[src/rtl/gelato_fetch_arbiter.sv]
// Round-robin instruction-fetch arbiter.
// Picks one eligible warp per cycle and presents it on a single registered
// valid/ready request slot. Each warp may have at most one fetch outstanding,
// tracked by a per-warp in-flight bit that is set on grant and cleared by a
// response or a flush.
module gelato_fetch_arbiter #(
  parameter int unsigned NUM_WARPS = 8,
  parameter int unsigned PC_WIDTH  = 32,
  parameter int unsigned WID_WIDTH = $clog2(NUM_WARPS)
) (
  input  logic                          clk,
  input  logic                          rst_n,
  input  logic                          rdy,
  input  logic [NUM_WARPS-1:0]          warp_active,
  input  logic [NUM_WARPS*PC_WIDTH-1:0] warp_pc,
  output logic                          fetch_valid,
  input  logic                          fetch_ready,
  output logic [WID_WIDTH-1:0]          fetch_warp_id,
  output logic [PC_WIDTH-1:0]           fetch_pc,
  input  logic                          resp_valid,
  input  logic [WID_WIDTH-1:0]          resp_warp_id,
  input  logic                          flush_valid,
  input  logic [WID_WIDTH-1:0]          flush_warp_id,
  output logic [NUM_WARPS-1:0]          inflight
);

  // Warp count widened by one bit so ids and sums can be compared against it.
  localparam logic [WID_WIDTH:0]   NumWarpsW = (WID_WIDTH + 1)'(NUM_WARPS);
  // Pointer resets to the last warp so that warp 0 wins the first search.
  localparam logic [WID_WIDTH-1:0] RrReset   = WID_WIDTH'(NUM_WARPS - 1);

  // Registered state
  logic                 valid_q,    valid_d;
  logic [WID_WIDTH-1:0] wid_q,      wid_d;
  logic [PC_WIDTH-1:0]  pc_q,       pc_d;
  logic [NUM_WARPS-1:0] inflight_q, inflight_d;
  logic [WID_WIDTH-1:0] rr_ptr_q,   rr_ptr_d;

  // Decoded control
  logic                 resp_ok;
  logic                 flush_ok;
  logic [NUM_WARPS-1:0] resp_clr;
  logic [NUM_WARPS-1:0] flush_clr;
  logic                 slot_flush;
  logic                 accept;
  logic                 slot_free;
  logic                 load_en;
  logic [NUM_WARPS-1:0] eligible;
  logic                 grant_found;
  logic [WID_WIDTH-1:0] grant_id;
  logic [WID_WIDTH:0]   cand;
  logic                 grant;
  logic [NUM_WARPS-1:0] grant_onehot;

  // Per-warp PC view of the flat input bus
  logic [PC_WIDTH-1:0]  pc_arr [NUM_WARPS];

  for (genvar i = 0; i < NUM_WARPS; i++) begin : g_pc_unpack
    assign pc_arr[i] = warp_pc[i*PC_WIDTH +: PC_WIDTH];
  end

  // Qualify response/flush: ignored while stalled or when the id is out of range.
  always_comb begin
    resp_ok   = rdy & resp_valid  & ({1'b0, resp_warp_id}  < NumWarpsW);
    flush_ok  = rdy & flush_valid & ({1'b0, flush_warp_id} < NumWarpsW);
    resp_clr  = '0;
    flush_clr = '0;
    if (resp_ok) begin
      resp_clr[resp_warp_id] = 1'b1;
    end
    if (flush_ok) begin
      flush_clr[flush_warp_id] = 1'b1;
    end
  end

  // Slot bookkeeping: a flush of the warp sitting in the slot cancels it, even
  // if the fetch unit is ready in the same cycle.
  always_comb begin
    slot_flush = valid_q & flush_ok & (flush_warp_id == wid_q);
    accept     = rdy & valid_q & fetch_ready & ~slot_flush;
    slot_free  = ~valid_q | accept;
    load_en    = rdy & slot_free & ~slot_flush;
    // A warp being flushed this cycle is not granted; the flush wins.
    eligible   = warp_active & ~inflight_q & ~flush_clr;
  end

  // Round-robin search starting one past the last grant, wrapping at NUM_WARPS.
  always_comb begin
    grant_found = 1'b0;
    grant_id    = '0;
    cand        = '0;
    for (int unsigned k = 1; k <= NUM_WARPS; k++) begin
      cand = {1'b0, rr_ptr_q} + k[WID_WIDTH:0];
      if (cand >= NumWarpsW) begin
        cand = cand - NumWarpsW;
      end
      if (!grant_found && eligible[cand[WID_WIDTH-1:0]]) begin
        grant_found = 1'b1;
        grant_id    = cand[WID_WIDTH-1:0];
      end
    end
  end

  // One-hot form of the winning warp for the in-flight set.
  always_comb begin
    grant        = load_en & grant_found;
    grant_onehot = '0;
    if (grant) begin
      grant_onehot[grant_id] = 1'b1;
    end
  end

  // Next-state for the request slot, in-flight flags and round-robin pointer.
  always_comb begin
    valid_d    = valid_q;
    wid_d      = wid_q;
    pc_d       = pc_q;
    inflight_d = inflight_q;
    rr_ptr_d   = rr_ptr_q;
    if (rdy) begin
      if (slot_flush) begin
        valid_d = 1'b0;
      end else if (slot_free) begin
        valid_d = grant_found;
        if (grant_found) begin
          wid_d = grant_id;
          pc_d  = pc_arr[grant_id];
        end
      end
      inflight_d = (inflight_q & ~(resp_clr | flush_clr)) | grant_onehot;
      if (grant) begin
        rr_ptr_d = grant_id;
      end
    end
  end

  // State registers with asynchronous active-low reset.
  always_ff @(posedge clk or negedge rst_n) begin
    if (!rst_n) begin
      valid_q    <= 1'b0;
      wid_q      <= '0;
      pc_q       <= '0;
      inflight_q <= '0;
      rr_ptr_q   <= RrReset;
    end else begin
      valid_q    <= valid_d;
      wid_q      <= wid_d;
      pc_q       <= pc_d;
      inflight_q <= inflight_d;
      rr_ptr_q   <= rr_ptr_d;
    end
  end

  assign fetch_valid   = valid_q;
  assign fetch_warp_id = wid_q;
  assign fetch_pc      = pc_q;
  assign inflight      = inflight_q;

endmodule

[config.mk]
export PLATFORM = ihp-sg13g2
export DESIGN_NAME = gelato_fetch_arbiter
export DESIGN_NICKNAME = d
export VERILOG_FILES = /design/src/rtl/gelato_fetch_arbiter.sv
export SDC_FILE = /design/constraint.sdc
export NUM_CORES = 1
export LEC_CHECK = 0
export BUFFER_PORTS_ARGS = -buffer_cell sg13g2_buf_4
export CORE_ASPECT_RATIO = 0.9
export CORE_UTILIZATION = 25
export CTS_BUF_LIST = sg13g2_buf_8 sg13g2_buf_16
export DETAILED_ROUTE_END_ITERATION = 10
export PLACE_DENSITY = 0.56
export SLEW_MARGIN = 15
export SYNTH_ARGS = -nofsm -noshare
export SYNTH_HDL_FRONTEND = slang
export SYNTH_SLANG_ARGS = --single-unit
[constraint.sdc]
create_clock -name clk -period 3.9 [get_ports clk]
set_input_delay 0.195 -clock clk [delete_from_list [all_inputs] [get_ports clk]]
set_output_delay 0.195 -clock clk [all_outputs]
set_load 0.02 [all_outputs]
==> impl_metrics.yaml, run 1 <==
clock_tree:
  clkTransAtPathRegs_ps: 30
  clk_latency_ps: 180
  cts.sinks: 47
  hold_buffers: 0
  h-tree-depth: 3
  root_buffer: "buf_8"
  clockBufferDepth: 2
  cts_made_buffers: 9
  cts.repair.resized: 0
  postCtsSetupBuffers: 0
  cts_tree: "built"
floorplan:
  start_util_pct: 25.31
  fp.dieW_um: 251.2
  core_area_um2: 41550
  die_h_um: 229.6
  pin_count: 320
  dieArea_um2: 57660
  taps: 0
  fp-row-count: 51
grt:
  gr-usage-all-layers_pct: 9.007
  grt_max_degree: 9
  grt_pass1_vias: 7682
  overflow: 0
  grt_pass1_wl_um: 57960
  antenna_found_initial: 0
sta:
  post-route-min-period_ps: 3153
  drv_fanout: 0
  finalCritPeriodShare_pct: 80.83
  fmax_mhz: 317.2
  rsz0062_at_grt: "no"
  drv_slew: 0
  relSlewSlack_pct: 83.08
  hold_viol_final: 0
  worst_pin_slew_ps: 424.2
  finalSetupViolations: 0
  fin_skew_ps: 6.658
  setup_tns_ps: 0
worst_setup_path:
  cp-end-kind: "flip-flop"
  worstSetupStartpointType: "flip-flop"
  critPathArrivalTime_ps: 3220
  cp.required_ps: 3970
  cp_cell_sequence: "buf_1 -> buf_1 -> buf_1 -> nor2_1 -> a22oi_1 -> nand2_1 -> nor4_1 -> a21oi_1 -> o21ai_1 -> buf_1 -> and2_1 -> buf_1 -> nor3_2 -> buf_1 -> a22oi_1 -> and4_1"
  cpMaxStageDelayCell: "dfrbpq_1"
  slowest_delay_ps: 280
  crit_type: "flip-flop to flip-flop"
  cpMostUsedCell: "buf_1"
  cp_max_fo: 8
final_layout:
  final_cell_mix: "buf_4, buf_1, nand2b_1"
  final_common_cell: "buf_4"
  area_delta_synth_final_pct: 42.74
  drive_above_1_share_pct: 31.68
  diodes: 0
  final_nets: 1423
synth:
  synth_cell_types: 39
  synthCells: 805
  synth_flop_cell: "dfrbpq_1"
  netlist_area_um2: 10510
  yosysWarnings: 1
  ys_ff_latch: 47
  synth-seq-area-share_pct: 21.90
  syn_avg_cell_area_um2: 13.06
  synth_nets: 1081
drt:
  drtIter0Drc: 440
  via_per_inst: 6.325
  dr.pass1.iters: 6
  wl_metal2_um: 19850
  ant_nets: 0
  drc_errors: 0
  wl_metal4_um: 1148
  vias: 7248
  wl_metal3_um: 18770
  routed_wl_um: 39900
  avgRoutedWirePerCell_um: 34.81
place:
  dp_hpwl_um: 34720
  io_buffers: 319
  gp_congestion: 0.6240
worst_hold_path:
  min_path_type: "input pin to async pin"
run_status:
  run_status: "finished, final reports clean"
run:
  max_cap_violations: 0
worst paths after layout:
check	start	to	slack, ps	cells after the start
min in group clk	warp_pc[82]	fetch_pc[18]	250	3
setup reg to reg	rr_ptr_q[0]	fetch_pc[23]	750	16
max in group asynchronous	rst_n	fetch_valid	2890	4
hold / removal	rst_n	fetch_pc[0]	220	1
hold reg to reg	inflight[7]	inflight[7]	300	2
setup / recovery	rr_ptr_q[0]	fetch_pc[23]	750	16
flip-flops by register name (all words and copies together) (netlist names):
name           cells
fetch_valid        1
rr_ptr_q           3
fetch_pc          32
fetch_warp_id      3
inflight           8
per-stage QoR:
step	std cells	utilization, %	cell area, um^2	worst slack [ps]	hold slack (ps)
floorplan	805	-	10510	1665	292.0
global placement	1136	35.60	14790	677.0	286.4
detailed placement	1136	35.60	14790	570.1	292.7
CTS	1146	36.12	15010	715.8	199.2
global route	1146	36.12	15010	317.8	179.4
finish	1146	36.12	15010	747.5	217.2
critical path: cells and delay by family (launching register included):
family | cells | cell delay, ps
buf+inv | 6 | 1240
simple gates | 6 | 910
flops | 1 | 280
compound gates | 4 | 600
kinds of logic (layout without fill, tap and decap cells):
group	after synthesis	count (layout)	share of synthesized area, %
AOI/OAI and AO/OA	188	188	20.49
xor gates and xnor gates	4	4	0.5523
buffers and inverters	117	458	11.82
DFF	47	47	21.90
muxes	43	43	7.801
and+or+nand+nor	406	406	37.43
cells in the mapped netlist (17+ instances only):
cell | count | area [um^2]
a21oi_1 | 19 | 172.4
a221oi_1 | 60 | 870.9
a22oi_1 | 39 | 423.1
and2_1 | 18 | 163.3
and4_1 | 21 | 304.8
buf_1 | 25 | 181.4
buf_2 | 31 | 281.2
buf_4 | 18 | 261.3
dfrbpq_1 | 47 | 2302
inv_1 | 30 | 163.3
mux2_1 | 41 | 743.9
nand2_1 | 42 | 304.8
nand2b_1 | 92 | 834.6
nand3_1 | 31 | 281.2
nand3b_1 | 23 | 292.1
nor2_1 | 89 | 645.9
nor2b_1 | 17 | 154.2
nor3_1 | 23 | 208.7
o21ai_1 | 57 | 517.1
metal layers:
layer / up-vias / share of wire (%) / track usage (%)
Metal5: - / 0.31 / 0.02426
Metal4: 19 / 2.9 / 0.08311
Metal3: 212 / 47 / 15.74
Metal2: 3398 / 50 / 20.60
Metal1: 3619 / - / -
area by class of cell:
cell class,instances,area (um^2)
fillers,2779,26540
clock inverters,1,5.443
repair buffers,417,5349
clock buffers,9,212.3
inverters,31,170.6
flip-flops and latches,47,2302
multi-input cells,641,6969
Power of run 1 is not shown: default switching activity piles up to over one toggle a cycle in this logic, so the estimate is an artifact.
==> run 2, diff against run 1 <==
- ABC_AREA: unset -> 1
- PLACE_DENSITY: 0.56 -> 0.57
- clock period: 3.9 -> 3.1 ns (I/O delays scaled with it)
==> run 2 against run 1 <==
Net effect:
- design area is 4.7% lower
- clock skew hardly changed
- non-clock buffer count is 9 lower
- via count is 5.9% lower
==> impl_metrics.yaml, run 2 <==
final_layout:
  diodes: 0
  area_delta_synth_final_pct: 50.04
  final_nets: 1508
  fill_cells: 2521
  final_common_cell: "buf_4"
  final_cell_mix: "buf_4, nand2_1, nor2b_1"
  drive_above_1_share_pct: 29.57
  largest_reg_flops: 32
grt:
  grt_max_degree: 9
  gr-usage-all-layers_pct: 9.560
  overflow: 0
  grt_pass1_vias: 7368
  grt_pass1_wl_um: 55480
  antenna_found_initial: 0
sta:
  drv_slew: 0
  fin_skew_ps: 6.489
  relSlewSlack_pct: 87.23
  hold_viol_final: 0
  rsz0062_at_grt: "no"
  drv_fanout: 0
  post-route-min-period_ps: 2735
  finalCritPeriodShare_pct: 88.22
  worst_pin_slew_ps: 320.3
  setup_tns_ps: 0
  fmax_mhz: 365.7
  finalSetupViolations: 0
  whs_ps: 177.9
synth:
  synth_flop_cell: "dfrbpq_1"
  syn_avg_cell_area_um2: 10.92
  synthTopCellsByArea: "dfrbpq_1, nand2_1, nor2b_1, nand3_1, nor2_1"
  netlist_area_um2: 9533
  synth-seq-area-share_pct: 24.15
  synth_nets: 1149
  ys_ff_latch: 47
  synth.most_common_cell: "nand2_1"
  ys_top_cells_by_count: "nand2_1, nor2b_1, nand3_1"
  yosysWarnings: 1
  synth_cell_types: 30
  yosysTopAreaCell: "dfrbpq_1"
  synth_top_area_share_pct: 24.15
  synthCells: 873
worst_setup_path:
  cp_max_fo: 8
  r2r-end: "fetch_pc[7]"
  cp-startpoint: "rr_ptr_q[1]"
  r2r_slack_ps: 370
  worstSetupStartpointType: "flip-flop"
  rr_startpoint: "rr_ptr_q[1]"
  critPathArrivalTime_ps: 2800
  crit_type: "flip-flop to flip-flop"
  cp-end-kind: "flip-flop"
  r2r_cells: 20
  cp.required_ps: 3170
  setup.worst_path.end: "fetch_pc[7]"
clock_tree:
  postCtsSetupBuffers: 0
  root_buffer: "buf_8"
  clkTransAtPathRegs_ps: 40
  hold_buffers: 0
  cts.repair.resized: 0
  h-tree-depth: 3
  cts_made_buffers: 9
  cts_tree: "built"
  cts.sinks: 47
  clockBufferDepth: 2
  clk_latency_ps: 180
floorplan:
  dieArea_um2: 53040
  pin_count: 320
  fp.dieW_um: 240.8
  die_h_um: 220.3
  core_area_um2: 37280
  fp-row-count: 48
  start_util_pct: 25.57
  taps: 0
place:
  dp_hpwl_um: 33640
  io_buffers: 319
  gp_congestion: 0.6590
drt:
  drc_errors: 0
  ant_nets: 0
  dr.pass1.iters: 5
  avgRoutedWirePerCell_um: 31.07
  routed_wl_um: 38250
  drtIter0Drc: 388
  via_per_inst: 5.539
  vias: 6818
run_status:
  run_status: "finished, final reports clean"
run:
  max_cap_violations: 0
worst_hold_path:
  min_path_type: "input pin to async pin"
==> run 2: changes by cell type in the layout (fill, tap and decap cells not counted), sizes merged, moves of 17 or more <==
cell	change
nand2	+210
nor2b	+118
nand2b	-92
nand3	+83
a221oi	-60
nand4	+48
o21ai	-44
mux2	-41
a22oi	-34
a21oi	+22
and4	-21
nand3b	-21
nor4	-20
and2	-17
==> run 2: cell families after synthesis <==
| group | count (synthesis) | synth area share, % |
|---|---|---|
| buffers and inverters | 91 | 9.650 |
| AND/OR/NAND/NOR | 664 | 58.62 |
| AO/OA/AOI/OAI | 66 | 6.812 |
| XOR/XNOR | 5 | 0.7613 |
| flip-flops | 47 | 24.15 |
==> run 2: worst min path at each step <==
stage / from / to / slack [ps]
floorplan: rst_n / fetch_pc[0] / 250
global placement: fetch_pc[21] / fetch_pc[21] / 290
detailed placement: fetch_pc[14] / fetch_pc[14] / 290
CTS: rst_n / fetch_pc[4] / 170
global route: rst_n / fetch_pc[4] / 170
finish: rst_n / fetch_pc[4] / 180
==> run 2: worst max-delay path: stages (launching register included) <==
cell      delay (ps)
dfrbpq_1         280
xor2_1           340
nand2_2          100
nand2_2           70
inv_2             40
nand3_1           60
nand2_1           70
nor2_2           100
nand3_1          160
nor3_2           130
nand3_1          120
nand3_1           70
nand2_1          160
inv_1            180
buf_1            210
buf_1            210
nand2_1           90
nor2_1            70
nand2_1           50
nand3_1           60
nand2_1           50
==> run 2: metrics by stage <==
step                      setup WS [ps]  util, %  cell area (um^2)  instances
after global placement            356.2    37.74             14070       1219
final                             365.3    38.37             14300       1231
after global routing              30.23    38.37             14300       1231
after CTS                         295.5    38.33             14290       1229
after detailed placement          311.8    37.74             14070       1219
after floorplan                    1041        -              9533        873
==> run 2: layout make-up <==
cell class / instances / area, um^2 / share of cell area [%]
Clock buffer: 9 / 212.3 / 1.484
Multi-Input combinational cell: 735 / 6310 / 44.12
Clock inverter: 1 / 5.443 / 0.03806
Sequential cell: 47 / 2302 / 16.10
Inverter: 31 / 188.7 / 1.319
Timing Repair Buffer: 408 / 5284 / 36.94
==> run 2: per-layer routing <==
layer | track usage (%) | up-vias | wire length [um]
Metal1 | - | 3613 | -
Metal2 | 20.82 | 3073 | 17940
Metal3 | 17.58 | 126 | 19430
Metal4 | 0.07470 | 6 | 791
Metal5 | 0 | - | 80
Power of run 2 is left out for the same reason.
==> run 3, diff against run 2 <==
- PLACE_DENSITY: 0.57 -> 0.47
==> run 3 against run 2 <==
Net effect:
- critical path depth unchanged
- core utilization up 0.35 points
- cell count up 0.97%
- sequential share of layout area down 0.14 points
- worst hold slack better by 22 ps
- first-iteration DRC count down 11%
- clock skew down 2.1 ps
- fmax down 2.6%
- largest cell class unchanged
==> impl_metrics.yaml, run 3 (synthesis results as in run 2) <==
worst_setup_path:
  rr_startpoint: "rr_ptr_q[0]"
  cpMostUsedCell: "nand2_1"
  cpMaxStageDelayCell: "xor2_1"
  r2r_slack_ps: 290
  cp_max_fo: 8
  cp_top_family: "simple AND/OR/NAND/NOR gates"
  r2r-end: "fetch_pc[22]"
  slowest_delay_ps: 340
  cp.required_ps: 3170
  critPathArrivalTime_ps: 2880
  crit_type: "flip-flop to flip-flop"
  worstSetupStartpointType: "flip-flop"
  worst-path-buf-inv: 5
  cp-end-kind: "flip-flop"
  r2r_cells: 20
  cp_cell_sequence: "xor2_1 -> nand3_1 -> nand2_1 -> o21ai_1 -> inv_2 -> nand3_1 -> nor3_2 -> nand3_1 -> nand2_1 -> nand2_2 -> buf_1 -> buf_1 -> buf_1 -> buf_1 -> nand4_1 -> nand2_1 -> nor2_1 -> nand2_1 -> nand3_1 -> nand2_1"
drt:
  top_layer_used: "Metal5"
  wl_metal3_um: 20660
  via_per_inst: 5.537
  routed_wl_um: 40330
  wl_metal2_um: 19080
  dr.pass1.iters: 4
  drc_errors: 0
  wl_metal4_um: 579
  vias: 6883
  drtIter0Drc: 344
  ant_nets: 0
  avgRoutedWirePerCell_um: 32.44
clock_tree:
  cts_made_buffers: 9
  cts_tree: "built"
  clockBufferDepth: 2
  hold_buffers: 0
  clkTransAtPathRegs_ps: 30
  cts.sinks: 47
  clk_latency_ps: 180
  root_buffer: "buf_8"
  h-tree-depth: 3
run:
  max_cap_violations: 0
sta:
  whs_ps: 199.7
  finalSetupViolations: 0
  fmax_mhz: 356.1
  hold_viol_final: 0
  setup_tns_ps: 0
  post-route-min-period_ps: 2808
  fin_skew_ps: 4.399
  worst_pin_slew_ps: 326.3
  rsz0062_at_grt: "no"
  finalCritPeriodShare_pct: 90.58
  drv_fanout: 0
  drv_slew: 0
  relSlewSlack_pct: 86.99
floorplan:
  dieArea_um2: 53040
  die_h_um: 220.3
  fp.dieW_um: 240.8
  fp-row-count: 48
  pin_count: 320
  core_area_um2: 37280
  taps: 0
  start_util_pct: 25.57
grt:
  grt_pass1_wl_um: 58260
  gr-usage-all-layers_pct: 10.09
  overflow: 0
  grt_max_degree: 9
  grt_pass1_vias: 7625
  antenna_found_initial: 0
final_layout:
  drive_above_1_share_pct: 29.77
  final_cell_mix: "buf_4, nand2_1, nor2b_1"
  largest_reg_flops: 32
  instances_no_fill: 1243
  diodes: 0
  final_common_cell: "buf_4"
  area_delta_synth_final_pct: 51.39
  final_nets: 1520
  post-route-cell-area_um2: 14430
place:
  dp_hpwl_um: 35430
  io_buffers: 319
  gp_congestion: 0.6512
  numPlacedInstances: 1225
  placed_cell_area_um2: 14130
worst_hold_path:
  min_path_type: "input pin to async pin"
run_status:
  run_status: "finished, final reports clean"
## run 3: cell types whose count changed in the layout (fill, tap and decap cells not counted), sizes merged
cell | previous run | this run
buf | 417 | 429
## run 3: worst max path at each step
stage,startpoint,endpoint,cells past startpoint
final,rr_ptr_q[0],fetch_pc[22],20
after global routing,rr_ptr_q[0],fetch_pc[13],20
after CTS,rr_ptr_q[0],fetch_pc[7],20
after detailed placement,rr_ptr_q[0],fetch_pc[7],20
after global placement,rr_ptr_q[0],fetch_pc[7],20
after floorplan,rr_ptr_q[1],fetch_pc[25],24
## run 3: final cells by class
type / count / area [um^2]
Inverter: 31 / 194.1
Sequential cell: 47 / 2302
Clock inverter: 1 / 5.443
Fill cell: 2597 / 22840
Clock buffer: 9 / 212.3
Timing Repair Buffer: 420 / 5403
Multi-Input combinational cell: 735 / 6314
## run 3: through the flow
step / setup WS [ps] / util [%]
finish: 292.0 / 38.72
detailed placement: 143.9 / 37.92
global placement: 165.3 / 37.92
CTS: 108.8 / 38.50
global route: 7.101 / 38.72
floorplan: 1041 / -
## run 3: timing repair
item | in CTS | in global routing
setup buffers | 0 | 8
setup endpoints to repair | 0 | 31
resized for setup | 0 | 6
## run 3: per-layer routing
metal | GRT usage (%) | vias to the layer above
Metal5 | 0 | -
Metal4 | 0.2324 | 2
Metal3 | 18.69 | 83
Metal2 | 21.64 | 3166
Metal1 | - | 3632
Power of run 3 is left out for the same reason.
